===== config.mk =====
export PLATFORM = ihp-sg13g2
export DESIGN_NAME = sdram_burst_read
export DESIGN_NICKNAME = d
export VERILOG_FILES = /design/src/rtl/sdram_burst_read.sv
export SDC_FILE = /design/constraint.sdc
export NUM_CORES = 1
export LEC_CHECK = 0
export BUFFER_PORTS_ARGS = -buffer_cell sg13g2_buf_2
export CORE_MARGIN = 30
export CORE_UTILIZATION = 56
export CTS_BUF_LIST = sg13g2_buf_4
export DETAILED_ROUTE_END_ITERATION = 10
export HOLD_SLACK_MARGIN = 0.08
export PLACE_DENSITY_LB_ADDON = 0.3
export SLEW_MARGIN = 5
export SYNTH_ARGS = -nofsm -noshare
export SYNTH_HDL_FRONTEND = slang
export SYNTH_SLANG_ARGS = --single-unit
export TNS_END_PERCENT = 20

===== constraint.sdc =====
create_clock -name clk -period 1.9 [get_ports clk]
set_clock_uncertainty 0.2 [all_clocks]
set_input_delay 0.095 -clock clk [delete_from_list [all_inputs] [get_ports clk]]
set_output_delay 0.095 -clock clk [all_outputs]
set_load 0.01 [all_outputs]

===== src/rtl/sdram_burst_read.sv =====
// rtl/sdram_burst_read.sv - SDRAM page-burst read sequencer; SDRAM_RD_PRE_ALL_EN selects precharge-all.
module sdram_burst_read #(
    parameter int TRCD_CLK = 2,
    parameter int CAS_LAT  = 3,
    parameter int TRP_CLK  = 2
) (
    input  logic        clk,
    input  logic        rst_n,
    input  logic        init_end,
    input  logic        rd_en,
    input  logic [23:0] rd_addr,
    input  logic [9:0]  rd_burst_len,
    input  logic [15:0] sdram_dq_in,
    output logic [3:0]  rd_cmd,
    output logic [1:0]  rd_ban,
    output logic [12:0] rd_sdram_addr,
    output logic        rd_ack,
    output logic [15:0] rd_sdram_data,
    output logic        rd_end
);

    localparam logic [3:0] CMD_NOP        = 4'b0111;
    localparam logic [3:0] CMD_ACTIVE     = 4'b0011;
    localparam logic [3:0] CMD_READ       = 4'b0101;
    localparam logic [3:0] CMD_BURST_STOP = 4'b0110;
    localparam logic [3:0] CMD_PRECHARGE  = 4'b0010;

    typedef enum logic [2:0] {
        S_IDLE, S_ACT, S_TRCD, S_RD, S_CL_RD, S_PRE, S_TRP, S_END
    } state_t;

    state_t      state, state_next;
    logic [9:0]  cnt;
    logic [1:0]  bank;
    logic [12:0] row;
    logic [8:0]  col;
    logic [9:0]  burst_len;
    logic [9:0]  len_eff;
    logic        start;
    logic        sample;
    logic [10:0] cnt_ext;
    logic [10:0] stop_cnt;
    logic [10:0] data_last;

    assign start     = (state == S_IDLE) && rd_en && init_end;
    assign len_eff   = (rd_burst_len == 10'd0)   ? 10'd1   :
                       (rd_burst_len > 10'd512)  ? 10'd512 : rd_burst_len;
    assign cnt_ext   = {1'b0, cnt};
    assign stop_cnt  = {1'b0, burst_len} - 11'd1;
    // CL_RD counts from T0+1, so its last cycle (holding the final word) is cnt = CAS_LAT+L-1
    assign data_last = 11'(CAS_LAT) + {1'b0, burst_len} - 11'd1;
    assign sample    = (state == S_CL_RD) && (cnt_ext >= 11'(CAS_LAT - 1)) && (cnt_ext < data_last);

    always_ff @(posedge clk or negedge rst_n) begin
        if (!rst_n) begin
            state <= S_IDLE;
        end else begin
            state <= state_next;
        end
    end

    always_comb begin
        state_next = state;
        case (state)
            S_IDLE:  if (start) state_next = S_ACT;
            S_ACT:   state_next = (TRCD_CLK > 1) ? S_TRCD : S_RD;
            S_TRCD:  if (cnt == 10'(TRCD_CLK - 2)) state_next = S_RD;
            S_RD:    state_next = S_CL_RD;
            S_CL_RD: if (cnt_ext == data_last) state_next = S_PRE;
            S_PRE:   state_next = (TRP_CLK > 1) ? S_TRP : S_END;
            S_TRP:   if (cnt == 10'(TRP_CLK - 2)) state_next = S_END;
            S_END:   state_next = S_IDLE;
            default: state_next = S_IDLE;
        endcase
    end

    always_comb begin
        rd_cmd        = CMD_NOP;
        rd_ban        = 2'b11;
        rd_sdram_addr = 13'h1FFF;
        case (state)
            S_ACT: begin
                rd_cmd        = CMD_ACTIVE;
                rd_ban        = bank;
                rd_sdram_addr = row;
            end
            S_RD: begin
                rd_cmd        = CMD_READ;
                rd_ban        = bank;
                rd_sdram_addr = {4'b0000, col};
            end
            S_CL_RD: begin
                if (cnt_ext == stop_cnt) rd_cmd = CMD_BURST_STOP;
            end
            S_PRE: begin
                rd_cmd = CMD_PRECHARGE;
`ifdef SDRAM_RD_PRE_ALL_EN
                rd_ban        = 2'b11;
                rd_sdram_addr = 13'h0400;
`else
                rd_ban        = bank;
                rd_sdram_addr = 13'h0000;
`endif
            end
            default: ;
        endcase
    end

    assign rd_end = (state == S_END);

    // Counter restarts on every state change so each wait is measured from its own entry
    always_ff @(posedge clk or negedge rst_n) begin
        if (!rst_n) begin
            cnt <= 10'd0;
        end else if (state_next != state) begin
            cnt <= 10'd0;
        end else if (state != S_IDLE) begin
            cnt <= cnt + 10'd1;
        end
    end

    always_ff @(posedge clk or negedge rst_n) begin
        if (!rst_n) begin
            bank      <= 2'd0;
            row       <= 13'd0;
            col       <= 9'd0;
            burst_len <= 10'd1;
        end else if (start) begin
            bank      <= rd_addr[23:22];
            row       <= rd_addr[21:9];
            col       <= rd_addr[8:0];
            burst_len <= len_eff;
        end
    end

    always_ff @(posedge clk or negedge rst_n) begin
        if (!rst_n) begin
            rd_ack        <= 1'b0;
            rd_sdram_data <= 16'd0;
        end else begin
            rd_ack <= sample;
            if (sample) rd_sdram_data <= sdram_dq_in;
        end
    end

endmodule


# == Word level (Yosys, flattened, before mapping) ==
# Cells that the tools add are included.
# totals
reg_bits,64
in_bits,54
output_inout_bits,37
elab_cells,48
# classes
n_addsub,4
magnitude_cmp,3
n_eq_ne,10
mux,13
n_reduce_logical,10
# ops
op,count
$mux 10,4
$pmux 13 s3,1
$pmux 3 s8,1
$eq 10x11->1,2
$logic_not 10->1,2
$eq 3x3->1 const B,4
$mux 3,4
$pmux 3 s4,1
$add 2x10->11 const A,1
$lt 10x11->1,1
$sub 10x1->11 const B,1
$sub 11x1->11 const B,1
$add 10x1->10 const B,1
$ge 10x2->1 const B,1
$gt 10x10->1 const B,1
$eq 3x2->1 const B,2
$logic_and 1x1->1,4
$eq 3x1->1 const B,1
$logic_not 3->1,1
$ne 3x3->1,1
$reduce_bool 3->1,1
$reduce_or 3->1,1
$mux 2,1
$reduce_bool 2->1,1
$mux 1,1

# == Longest topological paths before layout ==
# Gate-level depths: netlist (run 1).
# depth
ltp_word,7
mapped_depth,10
mapped_depth_nobuf,7

# == Worst setup path before layout (run 1) ==
# No wires, ideal clock.
# synth_path
kind,register to register
startpoint,register burst_len[1]
endpoint,register rd_sdram_data[10]
setup_time_ps,118
arrival_ps,1392
t_required_ps,1582
slack_ps,190
path_stages_with_launch,10
n_path_buf,3
period_less_slack_ps,1710
path_cell_list,dfrbpq_1 -> buf_8 -> and4_1 -> buf_8 -> nand3_1 -> a221oi_1 -> and4_1 -> a21oi_2 -> buf_8 -> mux2_1
# synth_between
elab_chain_cells,4
# synth_lines
item,line_no,source
"start, declared",37,logic [9:0] burst_len;
"start signal, assigned",132,burst_len <= len_eff;
$add 2x10->11,51,"assign data_last = 11'(CAS_LAT) + {1'b0, burst_len} - 11'd1;"
$sub 11x1->11,51,
$lt 10x11->1,52,assign sample = (state == S_CL_RD) && (cnt_ext >= 11'(CAS_LAT - 1)) && (cnt_ext < data_last);
$logic_and 1x1->1,52,
"end signal, assigned",142,if (sample) rd_sdram_data <= sdram_dq_in;
"end, declared",18,"output logic [15:0] rd_sdram_data,"
# Every way passes these cells.
# A chain may end at the register's enable or synchronous reset.

# == Final worst setup path (run 1) ==
# layout_path
startpoint,register burst_len[1]
endpoint,output rd_cmd[0]
# layout_between
elab_chain_cells,4
# layout_lines
item,line_no,source
$sub 10x1->11,49,"assign stop_cnt = {1'b0, burst_len} - 11'd1;"
$eq 10x11->1,93,if (cnt_ext == stop_cnt) rd_cmd = CMD_BURST_STOP;
$mux 1,93,
$pmux 3 s4,81,case (state)
"end, declared",14,"output logic [3:0] rd_cmd,"
# Every way passes these cells.

==> results of run 1 <==
power breakdown:
| part | switching, mW | internal, mW |
|---|---|---|
| combinational | 0.0576 | 0.110 |
| sequential | 0.00593 | 1.78 |
| clock | 0.321 | 0.325 |
| total | 0.385 | 2.22 |
metal layers:
| layer | vias up | routed length [um] | track usage, % |
|---|---|---|---|
| Metal3 | 164 | 6751 | 11.81 |
| Metal5 | - | 11 | 0 |
| Metal2 | 1620 | 9074 | 21.39 |
| Metal4 | 2 | 1192 | 0.6149 |
| Metal1 | 1752 | - | - |
area by class of cell:
type                            count  area share, %
Tie cell                            1        0.08244
Sequential cell                    64          35.66
Inverter                           15         0.9687
Multi-Input combinational cell    274          34.93
Timing Repair Buffer              201          25.56
Clock buffer                       17          2.803
logic make-up after synthesis:
family,Yosys count,synth area share (%)
xor gates and xnor gates,19,4.242
DFF,64,48.23
buffers and inverters,39,4.773
other,1,0.1116
AOI/OAI and AO/OA,71,10.74
muxes,45,12.56
and+or+nand+nor,139,19.34
critical path, stage by stage, from the launching register on:
cell	delay [ns]
dfrbpq_2	0.19
buf_8	0.08
nor4_2	0.19
nand3_1	0.18
nor3_2	0.10
mux2_1	0.19
nor4_1	0.16
a22oi_1	0.09
buf_2	0.11
timing repair:
action                                 4_1_cts  5_1_grt
setup buffers                                0        3
setup endpoints to repair                    1       31
gates cloned                                 0        0
pin swaps                                    2        5
hold buffers                                62        0
resized for setup                            2       19
endpoints found under the hold margin       67        0
through the flow:
| stage | hold WS (ns) | util (%) |
|---|---|---|
| after global routing | 0.1317 | 77.71 |
| after global placement | 0.07591 | 65.65 |
| after CTS | 0.1202 | 76.87 |
| final | 0.1181 | 77.71 |
| after detailed placement | 0.07904 | 65.65 |
| after floorplan | -0.007992 | - |
registers in the layout, summed over array words and instances, names as in the netlist:
signal and cells:
burst_len 10, rd_sdram_data 16, col 9, cnt 10, state 3, row 13
rd_ack 1, bank 2
placed cells by master (no fill, tap or decap), types with 4 or more instances in the layout:
cell           synthesis  layout
nand3b_1               7       7
nor4_1                 7       6
a22oi_1                4       4
nand4_1                5       5
o21ai_1               33      33
nor2_1                37      36
buf_4                  0      21
buf_2                  3      92
dlygate4sd3_1          0      62
buf_1                 18      41
nand2_1               18      17
and4_1                 5       4
inv_1                 15      13
xor2_1                 9       9
nor3_1                10       9
mux2_1                45      45
nor2b_1                5       5
nand2b_1              17      17
or2_1                  5       5
dfrbpq_1              64      62
nand3_1               13      13
a21oi_1               23      23
a21o_1                 7       7
and2_1                 4       4
xnor2_1               10      10
worst min-delay path by stage:
stage	start	end
after global routing	rd_sdram_data[12]	rd_sdram_data[12]
after CTS	state[2]	state[2]
after floorplan	rst_n	bank[0]
after global placement	rd_burst_len[3]	burst_len[3]
final	rd_sdram_data[15]	rd_sdram_data[15]
after detailed placement	rd_burst_len[3]	burst_len[3]
==> impl_metrics.ini, run 1 <==
[outcome]
status = complete, but fails checks
violations = max-fanout violations

[setup_path]
required_ns = 1.60
r2r_slack_ns = 0.08
startpoint = burst_len[1]
path_max_fanout = 8
endpoint_kind = output pin
r2r-end = cnt[7]
worstRegToRegCells = 9
startpoint_type = flip-flop
path_class = reg2out
r2r-start = burst_len[4]
cp.arrival_ns = 1.56
crit_path_end = rd_cmd[0]

[timing]
setup_tns_ns = 0
max_freq_ghz = 0.5387
hold_viol = 0
setup_violations = 0
min_period_over_period_pct = 97.69
drv_fanout = 1
min_period_ns = 1.856
setup_ws_ns = 0.04380
drv_slew = 0
rsz0062_at_grt = true
worst_pin_slew_ns = 0.3345
relSlewSlack_pct = 86.66

[logic_synthesis]
synthTopCellsByCount = dfrbpq_1 (64), mux2_1 (45), nor2_1 (37)
synthCells = 378
synthFlopType = dfrbpq_1
yosysUniqueCellTypes = 29
synth_area_sq_mm = 0.006501
yosysWarnings = 1
synth_most_common_cell = dfrbpq_1
synth_top_area_cell = dfrbpq_1
syn_area_per_cell_sq_um = 17.20
synth_top_cell_area_share_pct = 48.23
ys_seq_elements = 64
yosysSeqAreaShare_pct = 48.23
syn_nets = 432
synthTopCellsByArea = dfrbpq_1 (48%), mux2_1 (13%), o21ai_1 (4.6%), nor2_1 (4.1%), a21oi_1 (3.2%)

[placed_design]
gp_congestion = 0.5636
placed_cells_incl_taps = 490
hpwlAfterDp_mm = 11.75
io_buffer_count = 89
placed_area_sq_mm = 0.007437
place_ws_ns = 0.03219

[route]
wire_per_inst_um = 29.77
first_pass_iters = 4
drcViolationCount = 0
viasPerCell = 6.185
drt_wl_total_mm = 17.03
vias = 3538
drt_iter0_markers = 281
ant_nets = 0

[clocking]
clk_pin_slew_ns = 0.04
clock_latency_ns = 0.28
cts_buffer_depth = 2
clock-sinks = 64
htreeDepth = 4
cts-root-buf = buf_4
cts_buffers = 17
tritoncts = built

[power]
p_per_area_mw_per_mm2 = 295.7
vdd.ir_drop.worst_mv = 5.674
p_leak_nw = 236.4
finalPower_mw = 2.603

[die]
rows = 28
initial_utilization_pct = 57.38
coreArea_sq_mm = 0.01133
ioPinCount = 91
die_y_um = 167.7
tap_cells = 0
die_area_sq_mm = 0.02814
die_x_um = 167.7

[final_layout]
nets = 628
synthToLayoutAreaGrowth_pct = 35.42
final_layout_size_suffix_gt1_share_pct = 21.85
fill_cells = 423
multi_input_area_sq_mm = 0.003075
layoutNonFillerInstCount = 572
seq_area_sq_mm = 0.003139
n_antenna_cell = 0
fin_area_sq_mm = 0.008803

[grt]
grt_pass1_wl_mm = 25.59
antenna_found_initial = 0
grt_overflow_total = 0
grt_pass1_vias = 3594
grt_start_max_net_pins = 17
track_usage_pct = 8.166

[min_path]
min_path_cells = 1
min_path_type = reg2reg

[run]
max_cap_viol_count = 0
No activity file was read; power rests on OpenSTA's default activity.
==> run 2: changes to the inputs <==
--- a/config.mk
+++ b/config.mk
@@ -5,11 +5,12 @@
 export SDC_FILE = /design/constraint.sdc
 export NUM_CORES = 1
 export LEC_CHECK = 0
-export BUFFER_PORTS_ARGS = -buffer_cell sg13g2_buf_2
+export CORE_ASPECT_RATIO = 1.4
 export CORE_MARGIN = 30
-export CORE_UTILIZATION = 56
+export CORE_UTILIZATION = 64
 export CTS_BUF_LIST = sg13g2_buf_4
 export DETAILED_ROUTE_END_ITERATION = 10
+export DONT_BUFFER_PORTS = 1
 export HOLD_SLACK_MARGIN = 0.08
 export PLACE_DENSITY_LB_ADDON = 0.3
 export SLEW_MARGIN = 5
==> run 2 against run 1 <==
The run ends with max-fanout violations, negative setup slack unresolved. Routed wire length grew 17%. Core utilization grew 3.8 points. Count of clock-buffer cells in the layout is the same. Design area shrank 8.4%. Combinational power shrank 26%. Power grew 0.49%. Highest routed layer unchanged. Register-to-register slack lost 0.07 ns. First-iteration DRC count grew 94%. Worst setup slack lost 0.044 ns. Critical endpoint unchanged. Largest cell class unchanged. Maximum frequency shrank 2.3%. Sequential share of layout area grew 3.3 points.
==> impl_metrics.ini, run 2 (synthesis results as in run 1) <==
[outcome]
status = complete, but fails checks
violations = max-fanout violations, negative setup slack

[die]
initial_utilization_pct = 65.67
die_area_sq_mm = 0.02602
rows = 31
coreArea_sq_mm = 0.009899
tap_cells = 0
ioPinCount = 91
die_x_um = 145.2
die_y_um = 179.3

[final_layout]
largestRegisters = rd_sdram_data x16, row x13
layout_commonest_cell = dlygate4sd3_1
regMostFlops = rd_sdram_data
largest_register_ffs = 16
n_antenna_cell = 0
layout_common_cells = dlygate4sd3_1 (65), dfrbpq_1 (61), mux2_1 (45)
synthToLayoutAreaGrowth_pct = 24.06
final_layout_size_suffix_gt1_share_pct = 8.595
nets = 533

[power]
p_switching_mw = 0.4261
p_clk_share_pct = 26.6
netSwitchingFraction_pct = 16.29
finalPower_mw = 2.616
p_per_area_mw_per_mm2 = 324.4
vdd.ir_drop.worst_mv = 2.646
p_leak_nw = 198.5
combPwrFrac_pct = 4.7
seqPwrFrac_pct = 68.7
internal_power_mw = 2.190

[grt]
grt_start_max_net_pins = 65
grt_overflow_total = 0
grt_pass1_vias = 3283
antenna_found_initial = 0
grt_pass1_wl_mm = 25.68
track_usage_pct = 9.156

[clocking]
clk_pin_slew_ns = 0.05
cts-root-buf = buf_4
htreeDepth = 4
tritoncts = built
clock_latency_ns = 0.30
cts_buffers = 17
clock-sinks = 64
cts_buffer_depth = 2

[setup_path]
worstRegToRegCells = 10
worst-path-buf-inv = 2
max_stage_delay_ns = 0.21
required_ns = 1.60
crit_chain = buf_4 > nor4_2 > nand3_1 > buf_2 > xor2_1 > mux2_1 > o21ai_1 > a22oi_1
path_max_fanout = 7
endpoint_kind = output pin
cp.arrival_ns = 1.61
crit_family = simple AND/OR/NAND/NOR gates
cp.depth = 8
critPathSlowestCell = nor4_2
path_class = reg2out
startpoint_type = flip-flop

[timing]
min_period_ns = 1.900
relSlewSlack_pct = 84.55
setup_tns_ns = -0.00006206
drv_slew = 0
setup_violations = 1
rsz0062_at_grt = true
drv_fanout = 2
setup_ws_ns = -0.00006206
hold_viol = 0
min_period_over_period_pct = 100.0
worst_pin_slew_ns = 0.3875
max_freq_ghz = 0.5263

[route]
drt_wl_total_mm = 19.98
drcViolationCount = 0
drt_iter0_markers = 545
wire_per_inst_um = 41.89
first_pass_iters = 5
ant_nets = 0
viasPerCell = 7.918
vias = 3777

[run]
max_cap_viol_count = 0

[placed_design]
gp_congestion = 0.5757
io_buffer_count = 0
hpwlAfterDp_mm = 10.55

[min_path]
min_path_type = in2reg
min_path_cells = 2
## run 2: cell type report
cell class                 count  area, sq um
sequential                    64         3141
multi-input combinational    274         3114
fill                         287         1834
timing repair buffer         106         1473
clock buffer                  17        246.8
inverter                      15        83.46
tie                            1        7.258
## run 2: power groups by stage
stage	clock network (mW)	registers (mW)	logic, mW
after detailed placement	0	1.82	0.0140
after CTS	0.627	1.80	0.0857
after global placement	0	1.82	0.0132
after floorplan	0	1.81	0.0143
final	0.695	1.80	0.124
after global routing	0.736	1.80	0.129
## run 2: worst register-to-register path: stages, from the launching register on
cell      delay (ns)
dfrbpq_2        0.20
buf_8           0.08
buf_1           0.08
nand3_1         0.14
nor2_1          0.14
or3_1           0.16
a221oi_1        0.06
or3_1           0.20
a21oi_2         0.16
buf_1           0.15
mux2_1          0.19
## run 2: final timing paths
| check | startpoint | slack (ns) | end |
|---|---|---|---|
| max reg2reg | burst_len[1] | 0.01 | rd_sdram_data[10] |
| max in group asynchronous | rst_n | 1.15 | col[1] |
| min | rd_addr[18] | 0.09 | row[9] |
| max | burst_len[2] | -0.00006 | rd_cmd[0] |
| min reg2reg | row[9] | 0.13 | row[9] |
| min in group asynchronous | rst_n | 0.31 | rd_sdram_data[6] |
## run 2: metrics by stage
stage	setup slack [ns]	hold WS [ns]	std cells	util [%]	area, sq um
2_1_floorplan	0.1899	-0.007992	378	-	6501
3_3_place_gp	0.09046	0.0003888	384	65.74	6508
3_5_place_dp	0.05554	0.004650	384	65.74	6508
4_1_cts	0.002455	-0.2714	460	78.17	7738
5_1_grt	-0.1605	0.07126	477	81.47	8065
6_report	-0.00006206	0.09416	477	81.47	8065
## run 2: metal layers
| metal | global-route usage, % | vias up | wire [um] |
|---|---|---|---|
| Metal5 | 0 | - | 27 |
| Metal4 | 0.9933 | 6 | 3146 |
| Metal3 | 12.63 | 409 | 7691 |
| Metal2 | 24.74 | 1801 | 9116 |
| Metal1 | - | 1561 | - |
## run 2: what timing repair did
action | 4_1_cts | 5_1_grt
pin swaps | 2 | 7
endpoints found under the hold margin | 115 | 70
hold buffers | 59 | 8
resized for setup | 3 | 24
setup endpoints to repair | 1 | 28
setup buffers | 0 | 9
==> run 3: changes to the inputs <==
--- a/config.mk
+++ b/config.mk
@@ -7,13 +7,12 @@
 export LEC_CHECK = 0
 export CORE_ASPECT_RATIO = 1.4
 export CORE_MARGIN = 30
-export CORE_UTILIZATION = 64
+export CORE_UTILIZATION = 67
 export CTS_BUF_LIST = sg13g2_buf_4
 export DETAILED_ROUTE_END_ITERATION = 10
 export DONT_BUFFER_PORTS = 1
 export HOLD_SLACK_MARGIN = 0.08
 export PLACE_DENSITY_LB_ADDON = 0.3
-export SLEW_MARGIN = 5
 export SYNTH_ARGS = -nofsm -noshare
 export SYNTH_HDL_FRONTEND = slang
 export SYNTH_SLANG_ARGS = --single-unit
==> constraint.sdc (replaced) <==
create_clock -name clk -period 2.45 [get_ports clk]
set_clock_uncertainty 0.2 [all_clocks]
set_input_delay 0.1225 -clock clk [delete_from_list [all_inputs] [get_ports clk]]
set_output_delay 0.1225 -clock clk [all_outputs]
set_load 0.01 [all_outputs]
==> run 3 against run 2 <==
The run ends with max-fanout violations unresolved. Routed wire length is 5.5% higher. Die area is 2.8% lower. Combinational power is 26% lower. Design area is 2.7% lower. Clock power is 24% lower. Non-clock buffer count is 6 lower. Worst hold slack better by 0.036 ns. Critical path type is now reg2reg. Via count is 1.4% higher. Critical path depth is 1 higher. Sequential power is 23% lower. Register-to-register slack better by 0.05 ns.
==> impl_metrics.ini, run 3 (synthesis results as in run 1) <==
[route]
first_pass_iters = 5
viasPerCell = 8.132
drcViolationCount = 0
drt_wl_total_mm = 21.09
vias = 3830
drt_iter0_markers = 434
wire_per_inst_um = 44.77
ant_nets = 0

[timing]
drv_fanout = 1
max_freq_ghz = 0.4182
setup_tns_ns = 0
setup_ws_ns = 0.05906
rsz0062_at_grt = false
min_period_ns = 2.391
min_period_over_period_pct = 97.59
whs_ns = 0.1302
hold_viol = 0
worst_pin_slew_ns = 0.3710
setup_violations = 0
relSlewSlack_pct = 85.20
drv_slew = 0

[die]
ioPinCount = 91
die_x_um = 143.3
die_y_um = 176.6
tap_cells = 0
initial_utilization_pct = 69.44
rows = 30
die_area_sq_mm = 0.02529
coreArea_sq_mm = 0.009362

[final_layout]
largest_register_ffs = 16
final_layout_size_suffix_gt1_share_pct = 4.459
regMostFlops = rd_sdram_data
layout_common_cells = dlygate4sd3_1 (65), dfrbpq_1 (64), mux2_1 (45)
multi_input_area_sq_mm = 0.003063
nets = 527
largestRegisters = rd_sdram_data x16, row x13
synthToLayoutAreaGrowth_pct = 20.76
fin_area_sq_mm = 0.007851
layout_commonest_cell = dlygate4sd3_1
fill_cells = 258
seq_area_sq_mm = 0.003135
n_antenna_cell = 0

[setup_path]
required_ns = 2.40
endpoint_kind = flip-flop
cp.arrival_ns = 2.34
startpoint_type = flip-flop
path_max_fanout = 8
path_class = reg2reg

[power]
combPwrFrac_pct = 4.6
p_leak_nw = 172.3
seqPwrFrac_pct = 69.2
finalPower_mw = 2.013
p_clk_share_pct = 26.2
netSwitchingFraction_pct = 15.93
internal_power_mw = 1.692
p_per_area_mw_per_mm2 = 256.4
p_switching_mw = 0.3207
vdd.ir_drop.worst_mv = 2.567

[clocking]
tritoncts = built
clk_pin_slew_ns = 0.04
clock-sinks = 64
cts_buffer_depth = 2
cts-root-buf = buf_4
clock_latency_ns = 0.28
cts_buffers = 17
htreeDepth = 4
cts_setup_buffers = 0

[grt]
track_usage_pct = 10.15
grt_pass1_wl_mm = 27.55
antenna_found_initial = 0
grt_start_max_net_pins = 65
grt_pass1_vias = 3489
grt_overflow_total = 0

[placed_design]
hpwlAfterDp_mm = 10.40
placed_area_sq_mm = 0.006454
gp_congestion = 0.5666
place_ws_ns = 0.3920
io_buffer_count = 0

[outcome]
violations = max-fanout violations
status = complete, but fails checks

[min_path]
min_path_type = reg2reg

[run]
max_cap_viol_count = 0
==> run 3: cell types whose count changed in the layout (fill, tap and decap cells not counted), moves of 3 or more <==
cell and delta:
buf_1 +3, dfrbpq_2 -3, dfrbpq_1 +3, buf_8 -3
==> run 3: worst max-delay path, cell delays in order, from the launching register on <==
cell      delay [ns]
dfrbpq_1        0.29
and4_1          0.29
buf_1           0.18
nand3_1         0.22
a221oi_1        0.29
and3_1          0.17
nand4_1         0.23
nand2_1         0.13
buf_1           0.19
nor2_1          0.07
==> run 3: repair_timing <==
action / 4_1_cts / 5_1_grt
gates resized for setup: 0 / 3
hold endpoints to repair: 117 / 0
setup endpoints to repair: 0 / 6
hold buffers: 65 / 0
==> run 3: path summary, 6_finish.rpt <==
| path | startpoint | to | cells after the start | slack [ns] |
|---|---|---|---|---|
| min in group asynchronous | rst_n | rd_sdram_data[8] | 2 | 0.32 |
| max in group asynchronous | rst_n | cnt[0] | 4 | 1.06 |
| setup / recovery | burst_len[3] | cnt[5] | 9 | 0.06 |
| hold reg to reg | row[3] | row[3] | 1 | 0.13 |
| setup reg to reg | burst_len[3] | cnt[5] | 9 | 0.06 |
| hold / removal | row[3] | row[3] | 1 | 0.13 |
==> run 3: layer usage <==
metal	wire length (um)	part of all wire [%]	up-vias	GRT usage [%]
Metal1	-	-	1553	-
Metal5	66	0.31	-	0
Metal4	3431	16	15	0.9281
Metal3	7897	37	441	14.01
Metal2	9689	46	1821	27.06
==> run 3: power by group through the flow <==
stage / clock network (mW) / registers [mW] / logic (mW)
final: 0.527 / 1.39 / 0.0922
after floorplan: 0 / 1.41 / 0.0111
after detailed placement: 0 / 1.41 / 0.0110
after CTS: 0.491 / 1.40 / 0.0799
after global routing: 0.557 / 1.39 / 0.0956
after global placement: 0 / 1.41 / 0.0105
==> run 3: stage by stage <==
step                util [%]  instances
floorplan                  -        378
global placement       68.93        379
detailed placement     68.93        379
CTS                    82.91        461
global route           83.86        471
finish                 83.86        471
==> run 3: layout make-up <==
type | count | area share [%]
Clock buffer | 17 | 3.143
Tie cell | 1 | 0.09244
Inverter | 15 | 1.040
Multi-Input combinational cell | 274 | 39.01
Sequential cell | 64 | 39.94
Timing Repair Buffer | 100 | 16.78
